===== src/rtl/ex_skid_buffer_pkg.sv =====
// Shared pipeline definitions for the ID/EX elastic stage: payload defaults,
// the empty-slot instruction and the buffer state encoding.
package ex_skid_buffer_pkg;

    localparam int unsigned DEF_W_INSTR = 32;
    localparam int unsigned DEF_W_PC    = 32;

    localparam logic [31:0] NOP_INSTR = 32'h0000_0000;

    typedef enum logic [1:0] {
        StEmpty = 2'd0,
        StOne   = 2'd1,
        StTwo   = 2'd2
    } state_e;

    // Beats held in a given state; the encoding happens to equal the count.
    function automatic logic [1:0] occupancy_of(input state_e st);
        unique case (st)
            StOne:   return 2'd1;
            StTwo:   return 2'd2;
            default: return 2'd0;
        endcase
    endfunction

endpackage


===== src/rtl/ex_skid_buffer.sv =====
// Two-entry skid buffer between ID/EX and execute: main slot drives the outputs,
// skid slot absorbs the one beat accepted while in_ready is still catching up.
module ex_skid_buffer
    import ex_skid_buffer_pkg::*;
#(
    parameter int unsigned W_INSTR = DEF_W_INSTR,
    parameter int unsigned W_PC    = DEF_W_PC,
    parameter int unsigned W_STALL = 16
) (
    input  logic               clk,
    input  logic               reset,
    input  logic               flush,
    input  logic               in_valid,
    output logic               in_ready,
    input  logic [W_INSTR-1:0] in_instr,
    input  logic [W_PC-1:0]    in_pc,
    output logic               out_valid,
    input  logic               out_ready,
    output logic [W_INSTR-1:0] out_instr,
    output logic [W_PC-1:0]    out_pc,
    output logic [1:0]         occupancy,
    output logic [W_STALL-1:0] stall_cycles
);

    state_e             state_q, state_d;
    logic [W_INSTR-1:0] main_instr, skid_instr;
    logic [W_PC-1:0]    main_pc, skid_pc;
    logic               accept, consume;
    logic               load_main_in, load_main_skid, load_skid;

    assign accept    = in_valid & in_ready;
    assign consume   = out_valid & out_ready;
    assign out_instr = main_instr;
    assign out_pc    = main_pc;

    always_comb begin
        state_d        = state_q;
        load_main_in   = 1'b0;
        load_main_skid = 1'b0;
        load_skid      = 1'b0;
        unique case (state_q)
            StEmpty: begin
                if (accept) begin
                    state_d      = StOne;
                    load_main_in = 1'b1;
                end
            end
            StOne: begin
                if (accept && consume) begin
                    load_main_in = 1'b1;
                end else if (accept) begin
                    state_d   = StTwo;
                    load_skid = 1'b1;
                end else if (consume) begin
                    state_d = StEmpty;
                end
            end
            StTwo: begin
                if (consume) begin
                    state_d        = StOne;
                    load_main_skid = 1'b1;
                end
            end
            default: state_d = StEmpty;
        endcase
        // Flush wins over everything, including a beat accepted this cycle.
        if (flush) begin
            state_d = StEmpty;
        end
    end

    always_ff @(posedge clk or posedge reset) begin
        if (reset) begin
            state_q      <= StEmpty;
            in_ready     <= 1'b1;
            out_valid    <= 1'b0;
            occupancy    <= 2'd0;
            main_instr   <= W_INSTR'(NOP_INSTR);
            main_pc      <= '0;
            skid_instr   <= '0;
            skid_pc      <= '0;
            stall_cycles <= '0;
        end else begin
            state_q   <= state_d;
            in_ready  <= (state_d != StTwo);
            out_valid <= (state_d != StEmpty);
            occupancy <= occupancy_of(state_d);

            if (state_d == StEmpty) begin
                main_instr <= W_INSTR'(NOP_INSTR);
                main_pc    <= '0;
            end else if (load_main_in) begin
                main_instr <= in_instr;
                main_pc    <= in_pc;
            end else if (load_main_skid) begin
                main_instr <= skid_instr;
                main_pc    <= skid_pc;
            end

            if (flush) begin
                skid_instr <= '0;
                skid_pc    <= '0;
            end else if (load_skid) begin
                skid_instr <= in_instr;
                skid_pc    <= in_pc;
            end

            if (out_valid && !out_ready && (stall_cycles != '1)) begin
                stall_cycles <= stall_cycles + W_STALL'(1);
            end
        end
    end

endmodule


===== config.mk =====
export PLATFORM = ihp-sg13g2
export DESIGN_NAME = ex_skid_buffer
export DESIGN_NICKNAME = d
export VERILOG_FILES = /design/src/rtl/ex_skid_buffer_pkg.sv /design/src/rtl/ex_skid_buffer.sv
export SDC_FILE = /design/constraint.sdc
export NUM_CORES = 1
export LEC_CHECK = 0
export ABC_AREA = 1
export BUFFER_PORTS_ARGS = -buffer_cell sg13g2_buf_2
export CORE_MARGIN = 30
export CORE_UTILIZATION = 60
export CTS_BUF_LIST = sg13g2_buf_4 sg13g2_buf_8
export CTS_CLUSTER_DIAMETER = 100
export DETAILED_ROUTE_END_ITERATION = 10
export PLACE_DENSITY = 0.93
export SYNTH_ARGS = -nofsm -noshare
export SYNTH_HDL_FRONTEND = slang
export SYNTH_SLANG_ARGS = --single-unit

===== constraint.sdc =====
create_clock -name clk -period 7.25 [get_ports clk]
set_clock_uncertainty 0.15 [all_clocks]
set_input_delay 0 -clock clk [delete_from_list [all_inputs] [get_ports clk]]
set_output_delay 0 -clock clk [all_outputs]
set_load 0.03 [all_outputs]

# After elaboration in Yosys (flattened, before gate mapping)
# Cells that the tools add are included.
# word_totals
romBits	0
latchBits	0
ramBits	0
n_memories	0
register_bits	150
output_inout_bits	84
input_bits	69
elab_cells	52
# op_classes
n_mux	25
addsub	1
div_mod_pow	0
n_reduce_logical	9
multipliers	0
shift	0
bitwise_logic	2
order_cmp	0
eq_ne	6
# op_table
operator	n
$mux W32	10
$add A16 B1 Y16 const B	1
$ne A16 B16 Y1 const B	1
$mux W2	6
$mux W1	6
$pmux W2 S3	1
$eq A2 B1 Y1 const B	2
$eq A2 B2 Y1 const B	2
$logic_not A2 Y1	2
$pmux W2 S2	1
$reduce_bool A2 Y1	2
$logic_and A1 B1 Y1	3
$reduce_bool A3 Y1	1
$and A1 B1 Y1	2
$ne A2 B2 Y1 const B	1
$pmux W1 S2	1
$logic_not A1 Y1	1

# Depth between registers and ports, before layout
# Gate-level depths: netlist of the first run.
# depth
word_depth	8
depth_mapped	12
mapped_depth_nobuf	10

# Least setup slack after synthesis of the first run
# OpenSTA, ideal clock, no wires.
# synth_timing
path_type	flip-flop to flip-flop
from	register stall_cycles[0]
to	register stall_cycles[4]
slack_ps	5511
stages_incl_launch_ff	13
arrival_time_ps	1461
period_less_slack_ps	1739
required_ps	6972
setup_time_ps	128
path_buffers	2
cell_sequence	dfrbpq_1 nand2_2 nor3_2 nand4_1 nor3_2 nand3_1 nor3_2 nand2b_2 buf_4 nand2_2 buf_8 nand2_1 o21ai_1
# synth_between
elab_chain_len	2
elab_cells_between_ends	3
classes_between	add/sub (1); eq/ne (1); reduce/logical (1)
# synth_lines
item	line_no	text
start: declaration	ex_skid_buffer.sv:22	output logic [W_STALL-1:0] stall_cycles
start signal: assignment	ex_skid_buffer.sv:109	stall_cycles <= stall_cycles + W_STALL'(1);
parallel branches: the longest is 2 deep, another holds $add A16 B1 Y16	n/a	
# Parallel ways; which one is timed is not known.
# A chain may end at the register's enable or synchronous reset.

==> results of run 1 <==
## logic make-up after synthesis
family	count (synthesis)	share of synthesized area, %
xor+xnor	9	1.110
compound gates	143	13.98
simple gates	242	16.68
buf+inv	124	6.614
flops	148	61.61
## sequential cells by signal, summed over array words and instances (netlist names)
register / cells
out_valid: 1
skid_instr: 32
stall_cycles: 16
occupancy: 2
out_pc: 32
out_instr: 32
skid_pc: 32
in_ready: 1
## repair_timing
| item | in CTS | in global routing |
|---|---|---|
| hold buffers | 69 | 0 |
| hold endpoints to repair | 145 | 0 |
| endpoints found under the setup margin | 0 | 0 |
| resized for setup | 0 | 0 |
## tightest hold or removal path, stage by stage
cell	delay, ps
buf_2	70
inv_1	60
nor3_1	70
nand2_1	140
nor2b_1	70
a221oi_1	60
nor2_1	40
## final cells by class
type | instances | area, sq um
repair buffers | 299 | 3072
fillers | 535 | 3290
flip-flops and latches | 148 | 7250
inverters | 80 | 435.5
clock buffers | 49 | 1156
clock inverters | 12 | 65.32
multi-input cells | 394 | 3739
## Yosys cell counts (all sizes together)
library cell,instances,area [sq um]
nor3,7,85.28
nand4,2,21.77
nand2b,5,50.80
inv,80,435.5
dfrbpq,148,7250
buf,44,342.9
a221oi,64,929.0
o21ai,71,644.1
a21oi,8,72.58
nor2,73,529.8
nand3,5,45.36
nor2b,70,638.7
xnor2,9,130.6
nand2,80,591.5
## layer usage
| metal | up-vias | track usage (%) |
|---|---|---|
| Metal4 | 2 | 1.490 |
| Metal1 | 2958 | - |
| Metal2 | 3197 | 29.61 |
| Metal5 | - | 0 |
| Metal3 | 431 | 15.30 |
## metrics by stage
step / instances / power [mW] / util (%) / worst slack (ps)
after floorplan: 666 / 1.336 / - / 4369
after global placement: 852 / 1.406 / 70.34 / 5277
after detailed placement: 852 / 1.416 / 70.34 / 5116
after CTS: 982 / 2.196 / 82.69 / 5058
after global routing: 982 / 2.273 / 82.69 / 4717
final: 982 / 2.222 / 82.69 / 4871
## final timing paths
path / endpoint / cells past startpoint / startpoint / slack (ps)
hold / removal: out_pc[31]$_DFFE_PP0P_ / 7 / in_valid / 90
min in group asynchronous: skid_instr[4]$_DFFE_PP0P_ / 3 / reset / 260
setup / recovery: out_pc[17]$_DFFE_PP0P_ / 11 / occupancy[0]$_DFF_PP0_ / 4870
max in group asynchronous: skid_instr[20]$_DFFE_PP0P_ / 8 / reset / 5400
setup reg to reg: out_pc[17]$_DFFE_PP0P_ / 11 / occupancy[0]$_DFF_PP0_ / 4870
hold reg to reg: stall_cycles[3]$_DFFE_PP0P_ / 1 / stall_cycles[3]$_DFFE_PP0P_ / 150
## power by group
| group | switching [mW] | total (mW) | internal [mW] |
|---|---|---|---|
| Clock | 0.273 | 0.773 | 0.499 |
| Combinational | 0.155 | 0.247 | 0.0921 |
| Sequential | 0.0265 | 1.20 | 1.18 |
==> impl_results.md, run 1 <==
* Max Freq at about 420 MHz
* Final hold slack at approximately 94 ps
* Mapped cell area at 0.01177 sq mm
* Final Max Tran Viols at 0
* Largest net degree at the start of global routing at 17
* Postcts setup bufs at 0
* Syn nets at approximately 740
* Core region area at around 0.019 sq mm
* RSZ-0062 raised after global routing: false
* Metal2 wire length at 17790 um
* Row cnt at 36
* Clock Tree Buf Depth at 3
* # Taps at 0
* Final GP Congestion at just under 0.6
* Vias/cell at 6.709
* Clk pin slew, worst setup/hold paths at approximately 30 ps
* Seq/Total Area, Yosys at about three fifths
* Inserted Diodes at 0
* Vias in the first global route at 6458
* Commonest non-fill, non-tap cell in the layout: buf_2
* Sink Count at about 150
* Arr. time, crit path at between 2000 and 2500 ps
* Metal4 WL post-DR at 2886 um
* Die outline height at about 200 um
* Crit Path Category: reg -> reg
* Fin area at ~0.016 sq mm
* CP Launch Type: flop
* Least-Margin Pin Slew at roughly 370 ps
* Die Wd at 200.1 um
* DR DRC count at 0
* Worst skew pair latency at about 300 ps
* First-pass GRT wire length at about 50000 um
* Area Overhead vs Synth at 33.56%
* Routed wl Metal3 at about 13000 um
* Total track usage at 11.16%
* Drt first pass iters at 5
* Syn avg cell area at around 18 sq um
* CP top delay family: buffers and inverters
* Maximum Capacitance Violations at 0
* Routed WL at about 34000 um
* I/O Buffers at roughly 150
* Initial Util at 61.91%
* WP data required at between 7000 and 8000 ps
* Post-DRT Antenna Nets at 0
* Critical-path cell with the highest stage delay: nor2_1
* Initial antenna violation count at 0
* Initial detailed-routing violation count at about 840
* Failing checks: max-fanout violations
* Syn. warnings at 1
* CP Cell Sequence: inv_1 -> nand2_1 -> nor2_1 -> a21oi_1 -> a21oi_1 -> nor2_1 -> buf_1 -> buf_1 -> buf_1 -> buf_1 -> nor2_1
* CTS tree: done
* Register bit total from synthesis at ~150
* Share of post-route cells with drive strength above 1 at roughly a fifth
* Final Hold Fails at 0
* Setup crit end kind: flop
* Gate Count Post-Synth at approximately 670
* Slowest stage delay, CP at between 200 and 300 ps
* CTS Buf Count at just under 50
* Setup TNS at 0 ps
* DR vias at about 6.6k
* Grt total ovfl at 0
* H-tree depth at 5
* Area of the die at 0.04002 sq mm
* Placed Instance Area at about 0.013 sq mm
* Nets@finish at ~1.0k
* PD cells at 141.4 mW/mm^2
* Yosys cell types at 20
* Commonest non-fill, non-tap cells in the layout: 152 x buf_2, 148 x dfrbpq_1, 92 x inv_1
* CP dominant cell by count: buf_1
* # IOs at between 150 and 200
* Critical Path Fanout Max at 8
* Buf/Inv on CP at 5
* Hold Path Class: in -> reg
* Top layer in use: Metal5
* Final min period at 2379 ps
* Pleak at around 370 nW
* Final setup violating endpoints at 0
* Wire length per cell at 34.75 um
* Outcome: complete, but fails checks
* Peak supply drop at about 1.9 mV
* Rel. slew slack at 85.18%
* Crit share post-route at 32.81%
* Root buf cell: buf_8
* Post-DP HPWL at about 21000 um
* Max-fanout violation count at 1
Power figures use the tool's default switching activity.
==> run 2: changes to the inputs <==
--- a/config.mk
+++ b/config.mk
@@ -8,11 +8,11 @@
 export ABC_AREA = 1
 export BUFFER_PORTS_ARGS = -buffer_cell sg13g2_buf_2
 export CORE_MARGIN = 30
-export CORE_UTILIZATION = 60
+export CORE_UTILIZATION = 50
 export CTS_BUF_LIST = sg13g2_buf_4 sg13g2_buf_8
 export CTS_CLUSTER_DIAMETER = 100
 export DETAILED_ROUTE_END_ITERATION = 10
-export PLACE_DENSITY = 0.93
+export PLACE_DENSITY = 0.83
 export SYNTH_ARGS = -nofsm -noshare
 export SYNTH_HDL_FRONTEND = slang
 export SYNTH_SLANG_ARGS = --single-unit
==> constraint.sdc (replaced) <==
create_clock -name clk -period 1.95 [get_ports clk]
set_clock_uncertainty 0.15 [all_clocks]
set_input_delay 0 -clock clk [delete_from_list [all_inputs] [get_ports clk]]
set_output_delay 0 -clock clk [all_outputs]
set_load 0.03 [all_outputs]
==> run 2 against run 1 <==
The run still ends with max-fanout violations unresolved; cell count increased by 1.3%; critical path depth shrank 1; final area is 0.82% higher; die area rose by 14%; hold slack worse by 63 ps; clock power rose to 3.6 times the previous value; fmax is 29% higher; sequential cell count is the same; combinational power grew to 3.6 times the previous value; via count shrank 11%; non-clock buffer count rose by 13.
==> impl_results.md, run 2 (synthesis results as in run 1) <==
* Final GP Congestion at 0.5475 (was 0.5806)
* Area Overhead vs Synth at 34.66% (was 33.56%)
* Rel. slew slack at 85.53% (was 85.18%)
* Vias in the first global route at 6101 (was 6458)
* DR DRC count at 0 (unchanged)
* Cell internal pwr at 6.583 mW (was 1.767 mW)
* Root buf cell: buf_8 (unchanged)
* DR vias at 5875 (was 6588)
* Area of the die at 0.04555 sq mm (was 0.04002 sq mm)
* Vias/cell at 5.905 (was 6.709)
* Hold Path Class: in -> reg (unchanged)
* Critical Path Fanout Max at 7 (was 8)
* Pleak at 587.1 nW (was 367.3 nW)
* Outcome: complete, but fails checks (unchanged)
* Worst skew pair latency at 300 ps (about the same)
* Placement Setup Slack at 123.4 ps (was 5116 ps)
* H-tree depth at 5 (unchanged)
* Final Max Tran Viols at 0 (unchanged)
* Overall power at 8.181 mW (was 2.222 mW)
* Top layer in use: Metal4 (was Metal5)
* Row cnt at 40 (was 36)
* CP dominant cell by count: nor3_2 (was buf_1)
* Metal2 wire length at 14950 um (was 17790 um)
* CTS tree: done (unchanged)
* Die Wd at 213.4 um (was 200.1 um)
* Peak supply drop at 4.899 mV (was 1.873 mV)
* Commonest non-fill, non-tap cells in the layout: 162 x buf_2, 148 x dfrbpq_1, 91 x inv_1 (was 152 x buf_2, 148 x dfrbpq_1, 92 x inv_1)
* Clock share of power at 34.5% (was 34.8%)
* Post-DRT Antenna Nets at 0 (unchanged)
* Sequential power share at 54.6% (was 54.1%)
* Post-DP HPWL at 20640 um (was 21100 um)
* Final hold slack at 31.00 ps (was 94.33 ps)
* # IOs at 153 (unchanged)
* Metal4 WL post-DR at 807 um (was 2886 um)
* Wire length per cell at 28.86 um (was 34.75 um)
* Routed WL at 28720 um (was 34120 um)
* Cell Count, Final, Fillers Out at 995 (was 982)
* Maximum Capacitance Violations at 0 (unchanged)
* Max Freq at 543.6 MHz (was 420.4 MHz)
* CP Launch Type: flop (unchanged)
* Placed Instance Area at 0.01349 sq mm (was 0.01337 sq mm)
* Final setup violating endpoints at 0 (unchanged)
* WP data required at 1980 ps (was 7270 ps)
* CP top delay family: simple AND/OR/NAND/NOR gates (was buffers and inverters)
* Final min period at 1840 ps (was 2379 ps)
* Buf/Inv on CP at 1 (was 5)
* Placed instance count at 864 (was 852)
* Initial Util at 50.83% (was 61.91%)
* Core region area at 0.02315 sq mm (was 0.01901 sq mm)
* Sink Count at 148 (unchanged)
* Grt total ovfl at 0 (unchanged)
* I/O Buffers at 152 (unchanged)
* Crit Path Category: reg -> reg (unchanged)
* Sw Share at 19.53% (was 20.46%)
* PD cells at 516.3 mW/mm^2 (was 141.4 mW/mm^2)
* Comb power frac at 10.9% (was 11.1%)
* Arr. time, crit path at 1860 ps (was 2400 ps)
* P_sw at 1.598 mW (was 0.4546 mW)
* CTS Buf Count at 49 (unchanged)
* Fin area at 0.01585 sq mm (was 0.01572 sq mm)
* Least-Margin Pin Slew at 362.7 ps (was 371.5 ps)
* Commonest non-fill, non-tap cell in the layout: buf_2 (unchanged)
* Initial antenna violation count at 0 (unchanged)
* Crit share post-route at 94.33% (was 32.81%)
* Largest net degree at the start of global routing at 17 (unchanged)
* Clk pin slew, worst setup/hold paths at 30 ps (about the same)
* # Taps at 0 (unchanged)
* Die outline height at 213.4 um (was 200.1 um)
* Slowest stage delay, CP at 230 ps (was 270 ps)
* First-pass GRT wire length at 43190 um (was 49990 um)
* Total track usage at 8.347% (was 11.16%)
* Max-fanout violation count at 1 (unchanged)
* Final setup margin at 110.5 ps (was 4871 ps)
* Nets@finish at 1054 (was 1041)
* Failing checks: max-fanout violations (unchanged)
* CP Cell Sequence: nand2_2 -> nor3_2 -> nand4_1 -> nor3_2 -> nand3_1 -> nor3_2 -> nand2b_2 -> buf_1 -> nand2_1 -> nor2b_1 (was inv_1 -> nand2_1 -> nor2_1 -> a21oi_1 -> a21oi_1 -> nor2_1 -> buf_1 -> buf_1 -> buf_1 -> buf_1 -> nor2_1)
* Routed wl Metal3 at 12970 um (was 13440 um)
* Setup crit end kind: flop (unchanged)
* Initial detailed-routing violation count at 414 (was 835)
* Drt first pass iters at 5 (unchanged)
* Share of post-route cells with drive strength above 1 at 22.31% (was 21.28%)
* Critical-path cell with the highest stage delay: dfrbpq_1 (was nor2_1)
* Inserted Diodes at 0 (unchanged)
* Final Hold Fails at 0 (unchanged)
* Clock Tree Buf Depth at 3 (unchanged)
-- run 2: changes by cell type in the layout (fill, tap and decap cells not counted) --
cell	before	now
buf_2	152	162
buf_4	0	2
buf_1	78	79
inv_1	92	91
inv_2	0	1
-- run 2: layout make-up --
type                            count  area (sq um)
Timing Repair Buffer              312          3199
Clock inverter                     12         65.32
Sequential cell                   148          7250
Fill cell                        1020          7305
Multi-Input combinational cell    394          3739
Inverter                           80         437.3
Clock buffer                       49          1156
-- run 2: path summary, 6_finish.rpt --
check                                             from                          end  slack (ps)  depth (start not counted)
min reg2reg                     skid_pc[8]$_DFFE_PP0P_       skid_pc[8]$_DFFE_PP0P_         140                          2
max                        stall_cycles[0]$_DFFE_PP0P_  stall_cycles[1]$_DFFE_PP0P_         110                         10
min in group asynchronous                        reset    skid_instr[7]$_DFFE_PP0P_         340                          4
max in group asynchronous                        reset       out_pc[25]$_DFFE_PP0P_         740                          6
min                                           in_valid    out_instr[16]$_DFFE_PP0P_          30                          7
max reg2reg                stall_cycles[0]$_DFFE_PP0P_  stall_cycles[1]$_DFFE_PP0P_         110                         10
-- run 2: repair_timing --
action | 4_1_cts | 5_1_grt
hold endpoints to repair | 152 | 0
hold buffers | 69 | 0
setup buffers | 0 | 1
setup endpoints to repair | 0 | 7
resized for setup | 0 | 0
-- run 2: worst register-to-register path: stages, from the launching register on --
cell and delay, ps:
dfrbpq_1 230, nand2_2 100, nor3_2 140, nand4_1 210, nor3_2 140, nand3_1 180
nor3_2 140, nand2b_2 80, buf_1 150, nand2_1 90, nor2b_1 110
-- run 2: layer usage --
| metal | global-route usage (%) | vias to the layer above |
|---|---|---|
| Metal1 | - | 2983 |
| Metal2 | 20.63 | 2741 |
| Metal3 | 13.42 | 151 |
| Metal4 | 0.08669 | 0 |
| Metal5 | 0 | - |
-- run 2: power by group through the flow --
stage               Sequential [mW]  Clock [mW]  Combinational, mW
floorplan                      4.60           0              0.343
global placement               4.49           0              0.776
detailed placement             4.49           0              0.792
CTS                            4.46        2.84              0.886
global route                   4.48        2.98              0.963
finish                         4.46        2.82              0.894
-- run 2: stage by stage --
| stage | utilization (%) | TNS [ps] |
|---|---|---|
| final | 68.45 | 0 |
| after global routing | 68.45 | -0.1190 |
| after CTS | 68.42 | 0 |
| after detailed placement | 58.28 | 0 |
| after global placement | 58.28 | 0 |
| after floorplan | - | 0 |
